[src/rtl/uart_pkg.sv]
// Shared UART register map constants and the configuration sequencer state type.
package uart_pkg;

  localparam logic [2:0] ADDR_RBR_THR_DLL = 3'd0;
  localparam logic [2:0] ADDR_IER_DLM     = 3'd1;
  localparam logic [2:0] ADDR_FCR         = 3'd2;
  localparam logic [2:0] ADDR_LCR         = 3'd3;

  localparam int         LCR_DLAB_BIT     = 7;
  localparam logic [7:0] LCR_DLAB_MASK    = 8'h1 << LCR_DLAB_BIT;

  typedef enum logic [2:0] {
    IDLE,
    DLAB_SET,
    DLL,
    DLM,
    LCR,
    FCR,
    DONE
  } cfg_state_t;

endpackage

[src/rtl/uart_cfg_sequencer.sv]
// Shares the regs_uart bus between a host port and an atomic divisor/LCR/FCR
// programming burst, so the host never sees the register map with DLAB=1.
module uart_cfg_sequencer
  import uart_pkg::*;
(
  input  logic        clk,
  input  logic        rst_n,
  input  logic        cfg_valid_i,
  output logic        cfg_ready_o,
  input  logic [15:0] cfg_div_i,
  input  logic [7:0]  cfg_lcr_i,
  input  logic [7:0]  cfg_fcr_i,
  input  logic        host_req_i,
  input  logic        host_wr_i,
  input  logic [2:0]  host_addr_i,
  input  logic [7:0]  host_din_i,
  output logic        host_gnt_o,
  output logic        wr_o,
  output logic        rd_o,
  output logic [2:0]  addr_o,
  output logic [7:0]  din_o,
  output logic        busy_o,
  output logic        done_o,
  output logic        err_o
);

  cfg_state_t  state, state_nxt;
  logic        last_host;
  logic        err_flag, err_nxt;
  logic        host_win, cfg_win;
  logic [15:0] div;
  logic [6:0]  lcr;
  logic [7:0]  fcr;
  logic        lcr_dlab_unused;

  // DLAB is owned by the sequencer; the requester's bit 7 is discarded.
  assign lcr_dlab_unused = cfg_lcr_i[LCR_DLAB_BIT];

  // Host first, but a host that held the bus last cycle yields to a waiting request.
  always_comb begin
    host_win = 1'b0;
    cfg_win  = 1'b0;
    if (rst_n && state == IDLE) begin
      host_win = host_req_i && !(last_host && cfg_valid_i);
      cfg_win  = cfg_valid_i && !host_win;
    end
  end

  always_comb begin
    state_nxt   = state;
    err_nxt     = err_flag;
    host_gnt_o  = host_win;
    cfg_ready_o = cfg_win;
    wr_o        = 1'b0;
    rd_o        = 1'b0;
    addr_o      = '0;
    din_o       = '0;
    busy_o      = (state != IDLE);
    done_o      = 1'b0;
    err_o       = 1'b0;
    case (state)
      IDLE: begin
        if (host_win) begin
          wr_o   = host_wr_i;
          rd_o   = !host_wr_i;
          addr_o = host_addr_i;
          din_o  = host_din_i;
        end else if (cfg_win) begin
          if (cfg_div_i == 16'd0) begin
            state_nxt = DONE;
            err_nxt   = 1'b1;
          end else begin
            state_nxt = DLAB_SET;
          end
        end
      end
      DLAB_SET: begin
        wr_o      = 1'b1;
        addr_o    = ADDR_LCR;
        din_o     = LCR_DLAB_MASK;
        state_nxt = DLL;
      end
      DLL: begin
        wr_o      = 1'b1;
        addr_o    = ADDR_RBR_THR_DLL;
        din_o     = div[7:0];
        state_nxt = DLM;
      end
      DLM: begin
        wr_o      = 1'b1;
        addr_o    = ADDR_IER_DLM;
        din_o     = div[15:8];
        state_nxt = LCR;
      end
      LCR: begin
        wr_o      = 1'b1;
        addr_o    = ADDR_LCR;
        din_o     = {1'b0, lcr};
        state_nxt = FCR;
      end
      FCR: begin
        wr_o      = 1'b1;
        addr_o    = ADDR_FCR;
        din_o     = fcr;
        state_nxt = DONE;
      end
      DONE: begin
        done_o    = 1'b1;
        err_o     = err_flag;
        err_nxt   = 1'b0;
        state_nxt = IDLE;
      end
      default: state_nxt = IDLE;
    endcase
  end

  always_ff @(posedge clk or negedge rst_n) begin
    if (!rst_n) begin
      state     <= IDLE;
      last_host <= 1'b0;
      err_flag  <= 1'b0;
    end else begin
      state     <= state_nxt;
      last_host <= host_win;
      err_flag  <= err_nxt;
    end
  end

  // Request fields are only consumed after a handshake, so they need no reset.
  always_ff @(posedge clk) begin
    if (cfg_win) begin
      div <= cfg_div_i;
      lcr <= cfg_lcr_i[6:0];
      fcr <= cfg_fcr_i;
    end
  end

endmodule

[config.mk]
export PLATFORM = ihp-sg13g2
export DESIGN_NAME = uart_cfg_sequencer
export DESIGN_NICKNAME = d
export VERILOG_FILES = /design/src/rtl/uart_pkg.sv /design/src/rtl/uart_cfg_sequencer.sv
export SDC_FILE = /design/constraint.sdc
export NUM_CORES = 1
export LEC_CHECK = 0
export BUFFER_PORTS_ARGS = -buffer_cell sg13g2_buf_4
export CAP_MARGIN = 20
export CORE_ASPECT_RATIO = 0.8
export CORE_MARGIN = 20
export CORE_UTILIZATION = 45
export CTS_CLUSTER_DIAMETER = 60
export DETAILED_ROUTE_END_ITERATION = 6
export PLACE_DENSITY = 0.73
export SLEW_MARGIN = 20
export SYNTH_ARGS = -nofsm -noshare
export SYNTH_HDL_FRONTEND = slang
export SYNTH_SLANG_ARGS = --single-unit
[constraint.sdc]
create_clock -name clk -period 1.4 [get_ports clk]
set_input_delay 0.42 -clock clk [delete_from_list [all_inputs] [get_ports clk]]
set_output_delay 0.42 -clock clk [all_outputs]
set_load 0.05 [all_outputs]
==> flow_summary.toml <==
[sta]
drv_fanout = 0
hold-worst-slack_ns = 0.3193
fin_crit_ns = 1.530
period_share_pct = 109.3
hold_viol_final = 0
rsz0062_at_grt = "true"
setup_ws_ns = -0.1297
fin_skew_ns = 0.002213
tightest_slew_ns = 0.2258
maxSlewViolCount = 0
tns_ns = -1.536
slew_headroom_pct = 91.00
max_clock_freq_ghz = 0.6537
setup_viol = 16

[synth]
ys_types = 23
yosysWarnings = 1
synth_top_area_cell = "dfrbpq_1"
synth_seq_area_share_pct = 53.59
synth_top_area_share_pct = 53.59
syn_avg_cell_area_um2 = 20.96
synthTopCellsByArea = "dfrbpq_1 54%, mux2_1 20%, nand2_1 3.3%"
synth-main-ff-cell = "dfrbpq_1"
synth_compound_area_share_pct = 10.74
synthesis.area_um2 = 3291
synth_seq_cells = 36
netlist_instances = 157
synth_comb_area_leader = "multiplexers"
synth-simple-area-share_pct = 9.483
synth_xor_area_share_pct = 0
muxShareOfSynthArea_pct = 20.40

[clock_network]
cts_tree = "built"
postCtsHoldBufs = 0
cts.sinks = 36
clockBufferDepth = 2
numCtsBuffers = 9
clk_pin_slew_worst_paths_ns = 0.04
cts_max_level = 3
clkLatencyLatePin_ns = 0.22
root_buffer = "buf_4"

[floorplanning]
die_area_um2 = 15800
io_pins = 66
placementRows = 19
tap_cells = 0
start_util_pct = 48.22
die_h_um = 116.5
die_w_um = 135.6
core_um2 = 6826

[global_routing]
grt_pass1_vias = 1695
grt_max_degree = 9
grt_use_total_pct = 6.611
grt_pass1_wl_um = 11280
antenna_found_initial = 0
gr-total-overflow = 0

[worst_setup_path]
path_max_fanout = 8
r2r_start = "state[1]"
reg2regPathDepth = 9
start_kind = "flip-flop"
cp.required_ns = 0.98
worstReg2RegEnd = "div[13]"
arrival_ns = 1.11
critPathKind = "flip-flop to primary output"
reg2reg_slack_ns = 0.10
crit_path_end_kind = "primary output"

[pwr]
power_density_nw_per_um2 = 981.5
totalPowerFinal_mw = 4.872
p_leak_nw = 165.0
peakVddDrop_mv = 12.25

[routing]
drt-initial-drc-count = 54
post-route-drc-count = 0
wl_per_cell_um = 25.30
drt_pass1_iterations = 4
drtAntennaViolNets = 0
vias = 1477
wl_um = 7184
viasPerCell = 5.201

[final_layout]
nets = 330
final_util_pct = 72.73
n_antenna_cell = 0
final_cell_mix = "66 x buf_4, 37 x mux2_1, 34 x dfrbpq_1"
final_common_cell = "buf_4"
area_growth_pct = 50.83
drive_above_1_share_pct = 39.79

[placement]
portBuffers = 64
dp.final_hpwl_um = 5925
dp_slack_ns = -0.1461
routabilityCongestion = 0.5270

[status]
status = "finished with violations"
failed_checks = "negative setup slack"

[min_path]
worst_hold_path.endpoint = "fcr[6]"
min_path_type = "flip-flop to flip-flop"
worstHoldStart = "fcr[6]"
hold_depth = 1

[flow_run]
drv_cap = 0
==> per-layer routing <==
metal   wire length [µm]  GRT usage (%)
Metal5                 0              0
Metal4               148              0
Metal3              3281          10.65
Metal2              3755          16.38
==> sequential cells by signal, summed over array words and instances (netlist names) <==
name       flops
lcr            7
div           16
fcr            8
state          3
err_flag       1
last_host      1
==> cell type report <==
type / instances / area [µm²]
clock inverters: 4 / 21.77
flip-flops and latches: 36 / 1767
repair buffers: 96 / 1413
clock buffers: 9 / 130.6
fillers: 299 / 1862
inverters: 3 / 21.77
multi-input cells: 105 / 1384
tie cells: 31 / 225.0
==> cells in the mapped netlist, types with 2 or more instances <==
| cell type | number |
|---|---|
| mux2_1 | 37 |
| dfrbpq_1 | 36 |
| nand2_1 | 15 |
| o21ai_1 | 9 |
| a22oi_1 | 8 |
| a21oi_1 | 7 |
| a21o_1 | 5 |
| nor2b_1 | 5 |
| a221oi_1 | 4 |
| buf_2 | 4 |
| buf_8 | 4 |
| nor4_1 | 4 |
| buf_1 | 3 |
| inv_1 | 3 |
| nand2b_1 | 3 |
| and2_1 | 2 |
| nand4_1 | 2 |
==> worst max-delay path: stages (launching register included) <==
cell and delay [ns]:
dfrbpq_2 0.20, nor3_2 0.11, and4_2 0.24, buf_8 0.11
nor2b_2 0.12, buf_8 0.10
==> worst max-delay path by stage <==
stage | startpoint | end | slack (ns)
after floorplan | cfg_valid_i | rd_o | -0.05
final | state[1] | rd_o | -0.13
after global placement | cfg_valid_i | din_o[4] | -0.14
after global routing | state[1] | din_o[2] | -0.21
after detailed placement | cfg_valid_i | din_o[4] | -0.15
after CTS | state[2] | din_o[6] | -0.12
==> power by group <==
part	total (mW)	internal, mW	switching, mW
sequential	2.24	2.06	0.180
combinational	2.15	1.16	0.998
clock	0.473	0.244	0.229
==> what timing repair did <==
item                                    CTS  global route
endpoints found under the setup margin   16            26
resized for setup                        34             5
setup buffers                             4             2
pin swaps                                11             4
==> logic make-up after synthesis <==
family,Yosys count
multiplexers,37
flip-flops,36
AND/OR/NAND/NOR,35
AO/OA/AOI/OAI,33
buffers and inverters,15
other,1
==> through the flow <==
| step | cell area, µm² | instances |
|---|---|---|
| after CTS | 4952 | 284 |
| after floorplan | 3569 | 187 |
| after detailed placement | 4556 | 267 |
| after global routing | 4964 | 284 |
| final | 4964 | 284 |
| after global placement | 4549 | 266 |
(Power assumes the default switching activity.)
